===== src/rtl/timer_counter_8bit.sv =====
// 8-bit up/down timer/counter with a zero-wait APB register interface and sticky OVF/UDF flags.
// Optional macro TMR_CNT_READBACK_EN makes TCNT readable at address 0x5.
module timer_counter_8bit #(
  parameter int DATA_WIDTH = 8,
  parameter int ADDR_WIDTH = 3
) (
  input  logic                  pclk,
  input  logic                  preset_n,
  input  logic [3:0]            clk_in,
  input  logic                  psel,
  input  logic                  penable,
  input  logic                  pwrite,
  input  logic [ADDR_WIDTH-1:0] paddr,
  input  logic [DATA_WIDTH-1:0] pwdata,
  output logic [DATA_WIDTH-1:0] prdata,
  output logic                  pready,
  output logic                  pslverr,
  output logic                  TMR_OVF,
  output logic                  TMR_UDF
);

  localparam logic [ADDR_WIDTH-1:0] ADDR_TDR  = ADDR_WIDTH'(2);
  localparam logic [ADDR_WIDTH-1:0] ADDR_TCR  = ADDR_WIDTH'(3);
  localparam logic [ADDR_WIDTH-1:0] ADDR_TSR  = ADDR_WIDTH'(4);
  localparam logic [ADDR_WIDTH-1:0] ADDR_TCNT = ADDR_WIDTH'(5);

  localparam logic [DATA_WIDTH-1:0] TCR_MASK = DATA_WIDTH'(8'hB3);
  localparam logic [DATA_WIDTH-1:0] ONE      = DATA_WIDTH'(1);
  localparam logic [DATA_WIDTH-1:0] ALL_ONES = '1;

  logic [DATA_WIDTH-1:0] r_tdr;
  logic [DATA_WIDTH-1:0] r_tcr;
  logic [1:0]            r_tsr;
  logic [DATA_WIDTH-1:0] r_tcnt;
  logic [3:0]            r_clk_d;

  logic                  w_addr_ok;
  logic                  w_access;
  logic                  w_wr_ok;
  logic                  w_wr_tdr;
  logic                  w_wr_tcr;
  logic                  w_wr_tsr;
  logic                  w_load;
  logic                  w_en;
  logic                  w_down;
  logic [1:0]            w_cks;
  logic                  w_tick;
  logic                  w_step;
  logic                  w_ovf_set;
  logic                  w_udf_set;
  logic [1:0]            w_tsr_clr;

  // TCNT occupies a legal address only when its readback is compiled in.
`ifdef TMR_CNT_READBACK_EN
  assign w_addr_ok = (paddr == ADDR_TDR) || (paddr == ADDR_TCR) ||
                     (paddr == ADDR_TSR) || (paddr == ADDR_TCNT);
`else
  assign w_addr_ok = (paddr == ADDR_TDR) || (paddr == ADDR_TCR) || (paddr == ADDR_TSR);
`endif

  assign w_access = psel && penable;
  assign pslverr  = w_access && (!w_addr_ok || (pwrite && (paddr == ADDR_TCNT)));
  assign w_wr_ok  = w_access && pwrite && !pslverr;
  assign w_wr_tdr = w_wr_ok && (paddr == ADDR_TDR);
  assign w_wr_tcr = w_wr_ok && (paddr == ADDR_TCR);
  assign w_wr_tsr = w_wr_ok && (paddr == ADDR_TSR);
  assign pready   = 1'b1;

  assign w_load = r_tcr[7];
  assign w_down = r_tcr[5];
  assign w_en   = r_tcr[4];
  assign w_cks  = r_tcr[1:0];

  // All four inputs are sampled every cycle, so switching CKS compares against the new
  // input's own history and cannot fabricate an edge.
  assign w_tick    = clk_in[w_cks] && !r_clk_d[w_cks];
  assign w_step    = !w_load && w_en && w_tick;
  assign w_ovf_set = w_step && !w_down && (r_tcnt == ALL_ONES);
  assign w_udf_set = w_step &&  w_down && (r_tcnt == '0);
  assign w_tsr_clr = w_wr_tsr ? pwdata[1:0] : 2'b00;

  // NOTE: state is updated with non-blocking assignments so every register samples the
  // pre-edge values of its neighbours, exactly like the flops it describes.
  always_ff @(posedge pclk or negedge preset_n) begin
    if (!preset_n) begin
      r_tdr   <= '0;
      r_tcr   <= '0;
      r_tsr   <= '0;
      r_tcnt  <= '0;
      r_clk_d <= '0;
    end else begin
      r_clk_d <= clk_in;
      if (w_wr_tdr) r_tdr <= pwdata;
      if (w_wr_tcr) r_tcr <= pwdata & TCR_MASK;

      if (w_load)      r_tcnt <= r_tdr;
      else if (w_step) r_tcnt <= w_down ? (r_tcnt - ONE) : (r_tcnt + ONE);

      // Set terms are OR-ed in after the clear so a coincident event is never lost.
      r_tsr <= (r_tsr & ~w_tsr_clr) | {w_udf_set, w_ovf_set};
    end
  end

  // NOTE: prdata gets a default before the case so no path leaves it unassigned,
  // which would otherwise infer a latch.
  always_comb begin
    prdata = '0;
    if (psel && !pwrite && w_addr_ok) begin
      case (paddr)
        ADDR_TDR:  prdata = r_tdr;
        ADDR_TCR:  prdata = r_tcr;
        ADDR_TSR:  prdata = {{(DATA_WIDTH-2){1'b0}}, r_tsr};
`ifdef TMR_CNT_READBACK_EN
        ADDR_TCNT: prdata = r_tcnt;
`endif
        default:   prdata = '0;
      endcase
    end
  end

  assign TMR_OVF = r_tsr[0];
  assign TMR_UDF = r_tsr[1];

endmodule


===== config.mk =====
export PLATFORM = asap7
export DESIGN_NAME = timer_counter_8bit
export DESIGN_NICKNAME = d
export VERILOG_FILES = /design/src/rtl/timer_counter_8bit.sv
export SDC_FILE = /design/constraint.sdc
export NUM_CORES = 1
export LEC_CHECK = 0
export BUFFER_PORTS_ARGS = -buffer_cell BUFx2_ASAP7_75t_R
export CORE_ASPECT_RATIO = 0.75
export CORE_MARGIN = 1
export CORE_UTILIZATION = 56
export CORNER = BC
export DETAILED_ROUTE_END_ITERATION = 8
export PLACE_DENSITY = 0.79
export SLEW_MARGIN = 40
export SYNTH_ARGS = -nofsm -noshare
export SYNTH_HDL_FRONTEND = slang
export SYNTH_SLANG_ARGS = --single-unit
export TNS_END_PERCENT = 1

===== constraint.sdc =====
# times in ps, capacitances in fF
create_clock -name pclk -period 250 [get_ports pclk]
set_clock_uncertainty 5 [all_clocks]
set_input_delay 62.5 -clock pclk [delete_from_list [all_inputs] [get_ports pclk]]
set_output_delay 62.5 -clock pclk [all_outputs]
set_load 3 [all_outputs]

* After elaboration in Yosys (flattened, before gate mapping)
Cells that the tools add are included.
** Storage, ports and cells
- Output and inout bits :: 12
- Word-level logic and storage cells :: 54
- Register bits :: 27
** Operators by class
- Equality and inequality tests :: 5
- Reduce and logical (&&, ||, !) cells :: 28
- $add $sub $neg :: 2
- Bitwise operators :: 3
- Muxes and demuxes :: 10
- $lt $le $gt $ge :: 1
** Operators by type and width (count)
- $mux 8 :: 4
- $pmux 8 s3 :: 1
- $logic_and 1x1->1 :: 17
- $add 8x1->8 const B :: 1
- $eq 8x8->1 const B :: 1
- $logic_not 8->1 :: 1
- $sub 8x1->8 const B :: 1
- $eq 3x2->1 const B :: 2
- $eq 3x3->1 const B :: 2
- $logic_not 1->1 :: 6
- $bmux 1 s2 :: 2
- $logic_or 1x1->1 :: 3
- $lt 2x3->1 const B :: 1
- $and 2x2->2 :: 1
- $mux 1 :: 2
- $mux 2 :: 1
- $not 2->2 :: 1
- $or 2x2->2 :: 1
- $reduce_bool 2->1 :: 1

* Logic depth before layout (Yosys ltp)
Gate-level depths: netlist of run 1.
- Depth in word-level cells :: 13
- Gate-level depth with buffers :: 8
- Gate-level depth less buffers :: 7

* Least setup slack after synthesis of run 1
No wires, ideal clock.
- Path kind :: input -> output
- From :: in paddr[0]
- To :: out prdata[0]
- Stages on the path :: 5
- Buffers on the path :: 1
- Path slack :: 33.3 ps
- Arrival time :: 149.2 ps
- Data required time :: 182.5 ps
- Cell sequence :: BUFx3 -> AND2x2 -> AO21x1 -> OAI22x1 -> AND3x1
** Between the ends
- Cells in the longest elaborated chain, start to end :: 5
- Elaborated cells on any way between the ends :: 8
- Classes of those cells :: 3 x eq/ne; 2 x mux; 3 x reduce/logical
** Ends and longest elaborated chain
- start: declaration :: RTL line 13 : input logic [ADDR_WIDTH-1:0] paddr,
- $eq 3x2->1 :: RTL line 58, 109
- $logic_or 1x1->1 (2 in a row) :: RTL line 58 : assign w_addr_ok = (paddr == ADDR_TDR) || (paddr == ADDR_TCR) || (paddr == ADDR_TSR);
- $logic_and 1x1->1 :: RTL line 108 : if (psel && !pwrite && w_addr_ok) begin
- $mux 8 * :: RTL line 108
- end: declaration :: RTL line 15 : output logic [DATA_WIDTH-1:0] prdata,
Every way passes the cells marked *; elsewhere a longest branch is shown, timed or not.

* Final worst setup path of run 1
- From :: in paddr[2]
- To :: out prdata[4]
Same word-level chain as after synthesis.

==> impl_results.rst, run 1 <==
.. list-table::
   :header-rows: 1

   * - Metric
     - Value
   * - Post-place setup slack
     - 11.39 ps
   * - Number of hold violations in the final report
     - 0
   * - Worst Path Class, Setup
     - in -> out
   * - Sequential cell area
     - 10.24 µm²
   * - Final worst setup slack
     - 10.45 ps
   * - Crit path launch type
     - primary input
   * - Leakage power
     - 13.44 nW
   * - Power per cell area
     - 22,350 nW/µm²
   * - Number of global-route vias before repair
     - 1,692
   * - CTS Root Cell
     - BUFx2_ASAP7_75t_R
   * - CP required
     - 183 ps
   * - Maximum VDD drop
     - 0.006222 V
   * - Critical Path End Type
     - output port
   * - Register clock-pin slew on the reported worst setup and hold paths
     - 36 ps
   * - Detail Route Antenna Nets
     - 0
   * - Fraction of layout cells with a size suffix above 1
     - 0.2747
   * - Hold-fix buffer count after cts
     - 0
   * - Wirelength, routed
     - 476 µm
   * - Sequential share of the synthesized area
     - 0.4219
   * - GRT Overall Usage
     - 0.08164
   * - Final period util
     - 0.9582
   * - Netlist Area Pre-Place
     - 24.26 µm²
   * - Number of setup violations in the final report
     - 0
   * - Number of cells after detailed placement
     - 267
   * - Clock tree from TritonCTS
     - done
   * - Max Buffers Root-to-Sink
     - 2
   * - Ant. Diodes
     - 0
   * - Synthesized area per cell
     - 0.1363 µm²
   * - Leading cell type in the layout, fill and taps excluded
     - BUFx2_ASAP7_75t_R
   * - Vias/cell
     - 6.832
   * - Sum of internal, switching and leakage power
     - 0.6364 mW
   * - Area occupied by multi-input gates
     - 11.81 µm²
   * - Latest clock arrival within the worst-skew pair
     - 39 ps
   * - Final cell count without fillers
     - 273
   * - M4 routed WL
     - 52 µm
   * - Number of rows in the core area
     - 20
   * - Port Buf Inserts
     - 30
   * - Outcome
     - finished, final reports clean
   * - Post-synth top area share
     - 0.4219
   * - Post-synth cell types
     - 36
   * - Buffers inserted during post-CTS setup optimization
     - 1
   * - Vias
     - 1,865
   * - Aggregate global routing overflow
     - 0
   * - Top cells by area, synth
     - DFFASRHQNx1_ASAP7_75t_R 42%, AO21x1_ASAP7_75t_R 10%, NOR2x1_ASAP7_75t_R 4.7%, AND3x1_ASAP7_75t_R 4.0%, INVx1_ASAP7_75t_R 3.6%
   * - Detailed-routing wirelength on M2
     - 169 µm
   * - Class of the worst hold path
     - in -> reg
   * - Floorplan core area
     - 40.82 µm²
   * - Detailed Place HPWL
     - 378 µm
   * - Number of search-and-repair iterations in the first detailed-routing pass
     - 4
   * - Pins Over Slew Limit
     - 0
   * - Growth of design area from synthesis to finish
     - 17.37%
   * - Number of instances in the synthesized netlist
     - 178
   * - Number of maximum-capacitance constraint violations
     - 0
   * - Final-layout setup total negative slack
     - 0 ps
   * - Count of warnings emitted by yosys
     - 1
   * - Vertical die dimension
     - 7.700 µm
   * - TritonCTS Buffers
     - 3
   * - Most used cells in the layout excluding fill and tap cells
     - 33 x BUFx2_ASAP7_75t_R, 29 x AO21x1_ASAP7_75t_R, 28 x TIEHIx1_ASAP7_75t_R
   * - Data arrival time of the critical path
     - 172 ps
   * - Die width
     - 9.600 µm
   * - Count of instances resized after the clock tree is built
     - 0
   * - Unrepaired setup endpoints after global routing
     - no
   * - Time the final worst path needs with I/O delays and setup
     - 239.6 ps
   * - Initial Util
     - 0.5943
   * - Detail-routed net length per standard cell
     - 1.744 µm
   * - Relative max-transition margin
     - 0.7337
   * - Maximum operating frequency
     - 4.174 GHz
   * - Slew of the pin with the lowest slew margin
     - 85.21 ps
   * - Number of levels the H-tree was split into
     - 1
   * - Sink Count
     - 27
   * - Largest net degree at the start of global routing
     - 28
   * - Die ar.
     - 73.92 µm²
   * - Yosys top cell by area
     - DFFASRHQNx1_ASAP7_75t_R
   * - Residual DRC
     - 0
   * - Boundary pin count
     - 32
   * - Global-route wire length before repair
     - 758 µm
   * - First-iteration detailed-routing DRC count
     - 18
   * - Post-synthesis sequential element count
     - 27
   * - Final-layout fill cell count
     - 215
   * - Routability-driven placement congestion ratio
     - 0.5778
   * - Worst-path fanout max
     - 6
   * - Post-layout net count
     - 255
   * - Routed wire length on M3
     - 231 µm
-- layer usage --
metal / vias to the layer above / GRT usage / part of all wire
M1: 704 / - / -
M2: 990 / 0.1807 / 0.36
M3: 142 / 0.1627 / 0.49
M4: 29 / 0.02854 / 0.11
M5: 0 / 0.02906 / 0.046
M6: 0 / 0 / 0
M7: - / 0 / 0
-- sequential cells by signal, indices dropped and copies added (netlist names) --
name / flops
r_tcnt: 8
r_tdr: 8
r_tcr: 5
r_clk_d: 4
r_tsr: 2
-- power breakdown --
part / leakage (nW) / switching, mW / internal [mW]
Clock: 0.196 / 0.0529 / 0.0195
Sequential: 3.23 / 0.0636 / 0.215
Combinational: 10.0 / 0.149 / 0.136
Total: 13.4 / 0.266 / 0.371
-- metrics by stage --
| step | utilization | hold slack [ps] | cell area, µm² |
|---|---|---|---|
| after global routing | 0.6975 | 11.57 | 28.47 |
| after floorplan | - | 40.60 | 25.44 |
| after detailed placement | 0.6857 | 47.10 | 27.99 |
| after global placement | 0.6857 | 45.74 | 27.99 |
| after CTS | 0.6954 | 13.25 | 28.39 |
| final | 0.6975 | 13.57 | 28.47 |
-- final timing paths --
check	depth (start not counted)	to	startpoint	slack, ps
setup / recovery	6	prdata[4]	paddr[2]	10
hold / removal	1	r_clk_d[0]	clk_in[0]	14
setup reg to reg	7	r_tcnt[6]	r_tcnt[0]	39
hold reg to reg	2	r_tsr[0]	r_tcnt[7]	48
max in group asynchronous	1	r_tdr[0]	preset_n	194
min in group asynchronous	1	r_tcr[0]	preset_n	24
-- synth_stat cells (all sizes together) --
cell type,instances
OA31,1
AO32,6
NOR2,13
TIEHI,1
OA21,5
NAND3,1
XOR2,1
OAI22,5
AND3,11
OAI21,3
NAND2,8
AND2,4
BUF,10
NOR3,1
INV,24
DFFASRHQN,27
AND4,3
AOI211,1
OR5,1
OA22,1
FA,1
OR2,1
OA211,4
AO21,30
OR4,9
AOI21,1
OR3,5
-- cells by family after synthesis --
family                   after synthesis  share of synthesized area
AO/OA/AOI/OAI                         57                     0.2494
AND/OR/NAND/NOR                       57                     0.2224
buffers and inverters                 34                    0.08954
flip-flops                            27                     0.4219
XOR/XNOR                               1                   0.006611
adder cells (fa/ha/maj)                1                   0.008413
other                                  1                   0.001803
-- area by class of cell --
class / count / area share
Tie cell: 28 / 0.04301
Multi-Input combinational cell: 116 / 0.4147
Timing Repair Buffer: 34 / 0.08909
Tap cell: 40 / 0.04096
Clock buffer: 3 / 0.007681
Inverter: 24 / 0.04199
Clock inverter: 1 / 0.003072
Sequential cell: 27 / 0.3594
-- critical path, cell delays in order --
cell and delay [ps]:
BUFx2_ASAP7_75t_R 11, INVx1_ASAP7_75t_R 10, AND2x2_ASAP7_75t_R 18, AND3x1_ASAP7_75t_R 29, OA211x2_ASAP7_75t_R 24, BUFx2_ASAP7_75t_R 17
Note: power is estimated with default switching activity, not from simulation.
==> run 2: changes to the inputs <==
CORE_UTILIZATION = 58   (was 56)
CTS_BUF_LIST = BUFx8_ASAP7_75t_R   (was not set)
PLACE_DENSITY = 0.81   (was 0.79)
==> impl_results.rst, run 2 (same netlist as run 1, synthesis figures left out) <==
.. list-table::
   :header-rows: 1

   * - Metric
     - Value
   * - Clock tree from TritonCTS
     - done (unchanged)
   * - Final period util
     - 0.9789 (was 0.9582)
   * - Gate family responsible for the most delay along the worst path
     - flip-flops (was simple AND/OR/NAND/NOR gates)
   * - Number of global-route vias before repair
     - 1,780 (was 1,692)
   * - Final cell count without fillers
     - 271 (was 273)
   * - Boundary pin count
     - 32 (unchanged)
   * - Post-layout net count
     - 253 (was 255)
   * - Outcome
     - finished, final reports clean (unchanged)
   * - Critical Path End Type
     - output port (unchanged)
   * - Detail-routed net length per standard cell
     - 1.727 µm (was 1.744 µm)
   * - Latest clock arrival within the worst-skew pair
     - 36 ps (was 39 ps)
   * - Detailed Place HPWL
     - 373.5 µm (was 378 µm)
   * - Number of setup violations in the final report
     - 0 (unchanged)
   * - Reg-to-reg slack, setup
     - 39 ps (about the same)
   * - Growth of design area from synthesis to finish
     - 17.79% (was 17.37%)
   * - Hold-fix buffer count after cts
     - 0 (unchanged)
   * - GRT Overall Usage
     - 0.08486 (was 0.08164)
   * - Die ar.
     - 71.97 µm² (was 73.92 µm²)
   * - Registers with the most flip-flops
     - r_tcnt (8), r_tdr (8), r_tcr (5) (unchanged)
   * - Port Buf Inserts
     - 30 (unchanged)
   * - Unrepaired setup endpoints after global routing
     - no (unchanged)
   * - Residual DRC
     - 0 (unchanged)
   * - Worst Path Class, Setup
     - reg -> out (was in -> out)
   * - Pins Over Slew Limit
     - 0 (unchanged)
   * - Final worst setup slack
     - 5.286 ps (was 10.45 ps)
   * - Relative max-transition margin
     - 0.7209 (was 0.7337)
   * - Sw power
     - 0.2636 mW (was 0.2659 mW)
   * - Max stage delay on crit path
     - 54 ps (was 29 ps)
   * - Relative contribution of combinational cells to total power
     - 0.417 (was 0.449)
   * - Worst-case reg-to-reg path depth
     - 7 (unchanged)
   * - Maximum VDD drop
     - 0.006974 V (was 0.006222 V)
   * - Crit path launch type
     - flip-flop (was primary input)
   * - Sink Count
     - 27 (unchanged)
   * - Time the final worst path needs with I/O delays and setup
     - 244.7 ps (was 239.6 ps)
   * - Seq pwr share
     - 0.422 (was 0.438)
   * - Hold Crit Depth
     - 1 (unchanged)
   * - Vias/cell
     - 6.797 (was 6.832)
   * - Max Buffers Root-to-Sink
     - 2 (unchanged)
   * - Fraction of layout cells with a size suffix above 1
     - 0.2684 (was 0.2747)
   * - Buffers & Inverters on Critical Path
     - 1 (was 3)
   * - Cells along the critical path
     - AND2x2 -> AO21x1 -> OAI22x1 -> AND3x1 -> BUFx2 (was BUFx2 -> INVx1 -> AND2x2 -> AND3x1 -> OA211x2 -> BUFx2)
   * - Largest net degree at the start of global routing
     - 28 (unchanged)
   * - First-iteration detailed-routing DRC count
     - 43 (was 18)
   * - Number of cells after detailed placement
     - 267 (unchanged)
   * - Final-layout setup total negative slack
     - 0 ps (unchanged)
   * - Relative contribution of the clock network to total power
     - 0.161 (was 0.114)
   * - Post-route worst hold slack
     - 20.02 ps (was 13.57 ps)
   * - Slew of the pin with the lowest slew margin
     - 89.30 ps (was 85.21 ps)
   * - Class of the worst hold path
     - in -> reg (unchanged)
   * - Number of maximum-capacitance constraint violations
     - 0 (unchanged)
   * - Vertical die dimension
     - 7.601 µm (was 7.700 µm)
   * - CP required
     - 183 ps (about the same)
   * - Routability-driven placement congestion ratio
     - 0.5775 (was 0.5778)
   * - Leading cell type in the layout, fill and taps excluded
     - BUFx2_ASAP7_75t_R (unchanged)
   * - Worst-path fanout max
     - 5 (was 6)
   * - Number of rows in the core area
     - 20 (unchanged)
   * - Vias
     - 1,842 (was 1,865)
   * - Count of instances resized after the clock tree is built
     - 0 (unchanged)
   * - Critical path depth
     - 5 (was 6)
   * - Data arrival time of the critical path
     - 177 ps (was 172 ps)
   * - Number of search-and-repair iterations in the first detailed-routing pass
     - 3 (was 4)
   * - Power Internal
     - 0.4045 mW (was 0.3705 mW)
   * - Most used cells in the layout excluding fill and tap cells
     - 30 x BUFx2_ASAP7_75t_R, 29 x AO21x1_ASAP7_75t_R, 28 x TIEHIx1_ASAP7_75t_R (was 33 x BUFx2_ASAP7_75t_R, 29 x AO21x1_ASAP7_75t_R, 28 x TIEHIx1_ASAP7_75t_R)
   * - Maximum operating frequency
     - 4.086 GHz (was 4.174 GHz)
   * - TritonCTS Buffers
     - 3 (unchanged)
   * - Number of hold violations in the final report
     - 0 (unchanged)
   * - Ant. Diodes
     - 0 (unchanged)
   * - Aggregate global routing overflow
     - 0 (unchanged)
   * - Global-route wire length before repair
     - 782 µm (was 758 µm)
   * - Register clock-pin slew on the reported worst setup and hold paths
     - 15 ps (was 36 ps)
   * - Initial Util
     - 0.6073 (was 0.5943)
   * - Detail Route Antenna Nets
     - 0 (unchanged)
   * - Wirelength, routed
     - 468 µm (was 476 µm)
   * - Share of total power consumed by net switching
     - 0.3946 (was 0.4178)
   * - Post-place setup slack
     - 11.84 ps (was 11.39 ps)
   * - CTS Root Cell
     - BUFx8_ASAP7_75t_R (was BUFx2_ASAP7_75t_R)
   * - Floorplan core area
     - 39.95 µm² (was 40.82 µm²)
   * - Buffers inserted during post-CTS setup optimization
     - 0 (was 1)
   * - Die width
     - 9.468 µm (was 9.600 µm)
   * - Power per cell area
     - 23,380 nW/µm² (was 22,350 nW/µm²)
   * - Crit-path slowest cell
     - DFFASRHQNx1_ASAP7_75t_R (was AND3x1_ASAP7_75t_R)
   * - Fin util
     - 0.7153 (was 0.6975)
   * - Leakage power
     - 13.60 nW (was 13.44 nW)
   * - Number of levels the H-tree was split into
     - 1 (unchanged)
[run 2: worst paths after layout]
path	from	endpoint
hold / removal	clk_in[3]	r_clk_d[3]
min in group asynchronous	preset_n	r_tdr[6]
max in group asynchronous	preset_n	r_clk_d[1]
setup / recovery	r_tcr[0]	prdata[0]
hold reg to reg	r_tsr[0]	r_tsr[0]
setup reg to reg	r_tcnt[1]	r_tcnt[6]
[run 2: final cells by class]
type / count / area [µm²]
Timing Repair Buffer: 32 / 2.362
Clock inverter: 1 / 0.05832
Inverter: 24 / 1.196
Clock buffer: 3 / 0.5249
Fill cell: 207 / 11.37
Sequential cell: 27 / 10.24
Multi-Input combinational cell: 116 / 11.81
Tap cell: 40 / 1.166
Tie cell: 28 / 1.225
[run 2: power by group through the flow]
stage,Clock [mW],Sequential (mW),Combinational (mW)
6_report,0.107,0.282,0.279
5_1_grt,0.112,0.286,0.291
4_1_cts,0.107,0.281,0.277
3_5_place_dp,0,0.285,0.275
3_3_place_gp,0,0.283,0.271
2_1_floorplan,0,0.260,0.276
[run 2: layer usage]
metal | global-route usage | routed length [µm] | up-vias
M2 | 0.1902 | 163 | 999
M5 | 0.03008 | 22 | 0
M6 | 0 | 0 | 0
M1 | - | - | 700
M4 | 0.02936 | 51 | 26
M3 | 0.1684 | 231 | 117
M7 | 0 | 0 | -
[run 2: worst reg2reg max path: stages, from the launching register on]
cell and delay, ps:
DFFASRHQNx1_ASAP7_75t_R 50, INVx1_ASAP7_75t_R 20, FAx1_ASAP7_75t_R 32, INVx1_ASAP7_75t_R 10, OR4x1_ASAP7_75t_R 39, OAI22x1_ASAP7_75t_R 13
AO32x1_ASAP7_75t_R 19, AO21x1_ASAP7_75t_R 12
[run 2: through the flow]
stage / total power, mW / cell area (µm²)
finish: 0.6681 / 28.58
global route: 0.6887 / 28.58
CTS: 0.6658 / 28.58
detailed placement: 0.5599 / 27.99
global placement: 0.5549 / 27.99
floorplan: 0.5366 / 25.44
==> run 3: changes to the inputs <==
PLACE_DENSITY = 0.83   (was 0.81)
==> impl_results.rst, run 3 (same netlist as run 1, synthesis figures left out) <==
.. list-table::
   :header-rows: 1

   * - Metric
     - Value
   * - Outcome
     - finished, final reports clean (unchanged)
   * - Number of global-route vias before repair
     - 1,693 (was 1,780)
   * - Critical path depth
     - 6 (was 5)
   * - Residual DRC
     - 0 (unchanged)
   * - Pins Over Slew Limit
     - 0 (unchanged)
   * - Number of search-and-repair iterations in the first detailed-routing pass
     - 2 (was 3)
   * - Maximum operating frequency
     - 4.161 GHz (was 4.086 GHz)
   * - Port Buf Inserts
     - 30 (unchanged)
   * - Relative max-transition margin
     - 0.7036 (was 0.7209)
   * - Buffers & Inverters on Critical Path
     - 3 (was 1)
   * - Detail Route Antenna Nets
     - 0 (unchanged)
   * - Routed wire length on M3
     - 225 µm (was 231 µm)
   * - Number of cells after detailed placement
     - 266 (was 267)
   * - Relative contribution of combinational cells to total power
     - 0.419 (was 0.417)
   * - CP required
     - 183 ps (about the same)
   * - Cells along the critical path
     - BUFx2 -> INVx1 -> AND2x2 -> AND3x1 -> OA211x2 -> BUFx2 (was AND2x2 -> AO21x1 -> OAI22x1 -> AND3x1 -> BUFx2)
   * - Clock tree from TritonCTS
     - done (unchanged)
   * - Detail-routed net length per standard cell
     - 1.690 µm (was 1.727 µm)
   * - Boundary pin count
     - 32 (unchanged)
   * - Share of total power consumed by net switching
     - 0.3954 (was 0.3946)
   * - Reg-to-reg slack, setup
     - 38 ps (was 39 ps)
   * - Aggregate global routing overflow
     - 0 (unchanged)
   * - Final-layout fill cell count
     - 212 (was 207)
   * - Worst-case reg-to-reg path depth
     - 7 (unchanged)
   * - Sink Count
     - 27 (unchanged)
   * - Routability-driven placement congestion ratio
     - 0.5793 (was 0.5775)
   * - CTS Root Cell
     - BUFx8_ASAP7_75t_R (unchanged)
   * - Number of maximum-capacitance constraint violations
     - 0 (unchanged)
   * - Count of instances resized after the clock tree is built
     - 0 (unchanged)
   * - Worst Path Class, Setup
     - in -> out (was reg -> out)
   * - Relative contribution of the clock network to total power
     - 0.163 (was 0.161)
   * - Detailed-routing wirelength on M2
     - 164 µm (was 163 µm)
   * - TritonCTS Buffers
     - 3 (unchanged)
   * - Maximum VDD drop
     - 0.007001 V (was 0.006974 V)
   * - Vertical die dimension
     - 7.601 µm (unchanged)
   * - Initial Util
     - 0.6073 (unchanged)
   * - Largest net degree at the start of global routing
     - 28 (unchanged)
   * - Die ar.
     - 71.97 µm² (unchanged)
   * - Wirelength, routed
     - 458 µm (was 468 µm)
   * - Floorplan core area
     - 39.95 µm² (unchanged)
   * - Power per cell area
     - 23,550 nW/µm² (was 23,380 nW/µm²)
   * - Area occupied by multi-input gates
     - 11.81 µm² (unchanged)
   * - Die width
     - 9.468 µm (unchanged)
   * - Final cell count without fillers
     - 271 (unchanged)
   * - Vias
     - 1,845 (was 1,842)
   * - Power Internal
     - 0.4073 mW (was 0.4045 mW)
   * - Max Buffers Root-to-Sink
     - 2 (unchanged)
   * - Crit path launch type
     - primary input (was flip-flop)
   * - Registers with the most flip-flops
     - r_tcnt (8), r_tdr (8), r_tcr (5) (unchanged)
   * - Hold-fix buffer count after cts
     - 0 (unchanged)
   * - Latest clock arrival within the worst-skew pair
     - 36 ps (about the same)
   * - Most used cells in the layout excluding fill and tap cells
     - 30 x BUFx2_ASAP7_75t_R, 29 x AO21x1_ASAP7_75t_R, 28 x TIEHIx1_ASAP7_75t_R (unchanged)
   * - Gate family responsible for the most delay along the worst path
     - simple AND/OR/NAND/NOR gates (was flip-flops)
   * - Vias/cell
     - 6.808 (was 6.797)
   * - Global-route wire length before repair
     - 754 µm (was 782 µm)
   * - Data arrival time of the critical path
     - 173 ps (was 177 ps)
   * - Critical Path End Type
     - output port (unchanged)
   * - Class of the worst hold path
     - in -> reg (unchanged)
   * - Buffers inserted during post-CTS setup optimization
     - 0 (unchanged)
   * - Growth of design area from synthesis to finish
     - 17.91% (was 17.79%)
   * - Ant. Diodes
     - 0 (unchanged)
   * - Detailed Place HPWL
     - 360.6 µm (was 373.5 µm)
   * - Max stage delay on crit path
     - 29 ps (was 54 ps)
   * - Leading cell type in the layout, fill and taps excluded
     - BUFx2_ASAP7_75t_R (unchanged)
   * - Final worst setup slack
     - 9.695 ps (was 5.286 ps)
   * - Crit-path slowest cell
     - AND3x1_ASAP7_75t_R (was DFFASRHQNx1_ASAP7_75t_R)
   * - GRT Overall Usage
     - 0.08175 (was 0.08486)
   * - Most repeated library cell on the critical path
     - BUFx2_ASAP7_75t_R
   * - Final-layout setup total negative slack
     - 0 ps (unchanged)
   * - First-iteration detailed-routing DRC count
     - 46 (was 43)
   * - Slew of the pin with the lowest slew margin
     - 94.86 ps (was 89.30 ps)
   * - Unrepaired setup endpoints after global routing
     - no (unchanged)
   * - Hold Crit Depth
     - 1 (unchanged)
   * - Post-place setup slack
     - 11.77 ps (was 11.84 ps)
   * - Final period util
     - 0.9612 (was 0.9789)
   * - Number of hold violations in the final report
     - 0 (unchanged)
   * - Post-layout net count
     - 253 (unchanged)
   * - Number of rows in the core area
     - 20 (unchanged)
   * - Fraction of layout cells with a size suffix above 1
     - 0.2684 (unchanged)
   * - Leakage power
     - 13.60 nW (about the same)
   * - Seq pwr share
     - 0.418 (was 0.422)
   * - Worst-path fanout max
     - 6 (was 5)
   * - Time the final worst path needs with I/O delays and setup
     - 240.3 ps (was 244.7 ps)
   * - Sw power
     - 0.2664 mW (was 0.2636 mW)
   * - Fin util
     - 0.7161 (was 0.7153)
   * - Register clock-pin slew on the reported worst setup and hold paths
     - 15 ps (about the same)
   * - Sequential cell area
     - 10.24 µm² (unchanged)
   * - M4 routed WL
     - 49 µm (was 51 µm)
   * - Number of levels the H-tree was split into
     - 1 (unchanged)
   * - Number of setup violations in the final report
     - 0 (unchanged)
run 3: cell types whose count changed in the layout (fill, tap and decap cells not counted):
cell / previous run / this run
INVx4_ASAP7_75t_R: 0 / 1
INVx2_ASAP7_75t_R: 3 / 2
run 3: final cells by class:
cell class	count	area share
inverters	24	0.04179
flip-flops and latches	27	0.3578
clock buffers	3	0.01835
repair buffers	32	0.08257
well taps	40	0.04077
multi-input cells	116	0.4128
tie cells	28	0.04281
clock inverters	1	0.003058
run 3: path summary, 6_finish.rpt:
check	start	end
hold / removal	clk_in[3]	r_clk_d[3]
max in group asynchronous	preset_n	r_tcr[4]
setup reg to reg	r_tcnt[0]	r_tcnt[6]
min in group asynchronous	preset_n	r_tcnt[3]
setup / recovery	paddr[2]	prdata[5]
hold reg to reg	r_tsr[0]	r_tsr[0]
run 3: metal layers:
layer  up-vias  part of all wire  GRT usage
M3         126              0.49     0.1631
M2         995              0.36     0.1873
M1         700                 -          -
M7           -                 0          0
M4          24              0.11    0.02879
M5           0             0.039    0.02226
M6           0                 0          0
run 3: through the flow:
stage	total power, mW	area [µm²]	hold WS [ps]
3_3_place_gp	0.5549	27.91	46.42
4_1_cts	0.6704	28.52	19.88
2_1_floorplan	0.5366	25.44	40.60
5_1_grt	0.6942	28.61	19.17
6_report	0.6737	28.61	19.91
3_5_place_dp	0.5593	27.91	46.69
run 3: power by group through the flow:
stage / Sequential [mW] / Clock, mW / Combinational, mW
after global placement: 0.284 / 0 / 0.271
after CTS: 0.281 / 0.112 / 0.278
final: 0.282 / 0.110 / 0.282
after global routing: 0.285 / 0.115 / 0.294
after detailed placement: 0.285 / 0 / 0.275
after floorplan: 0.260 / 0 / 0.276
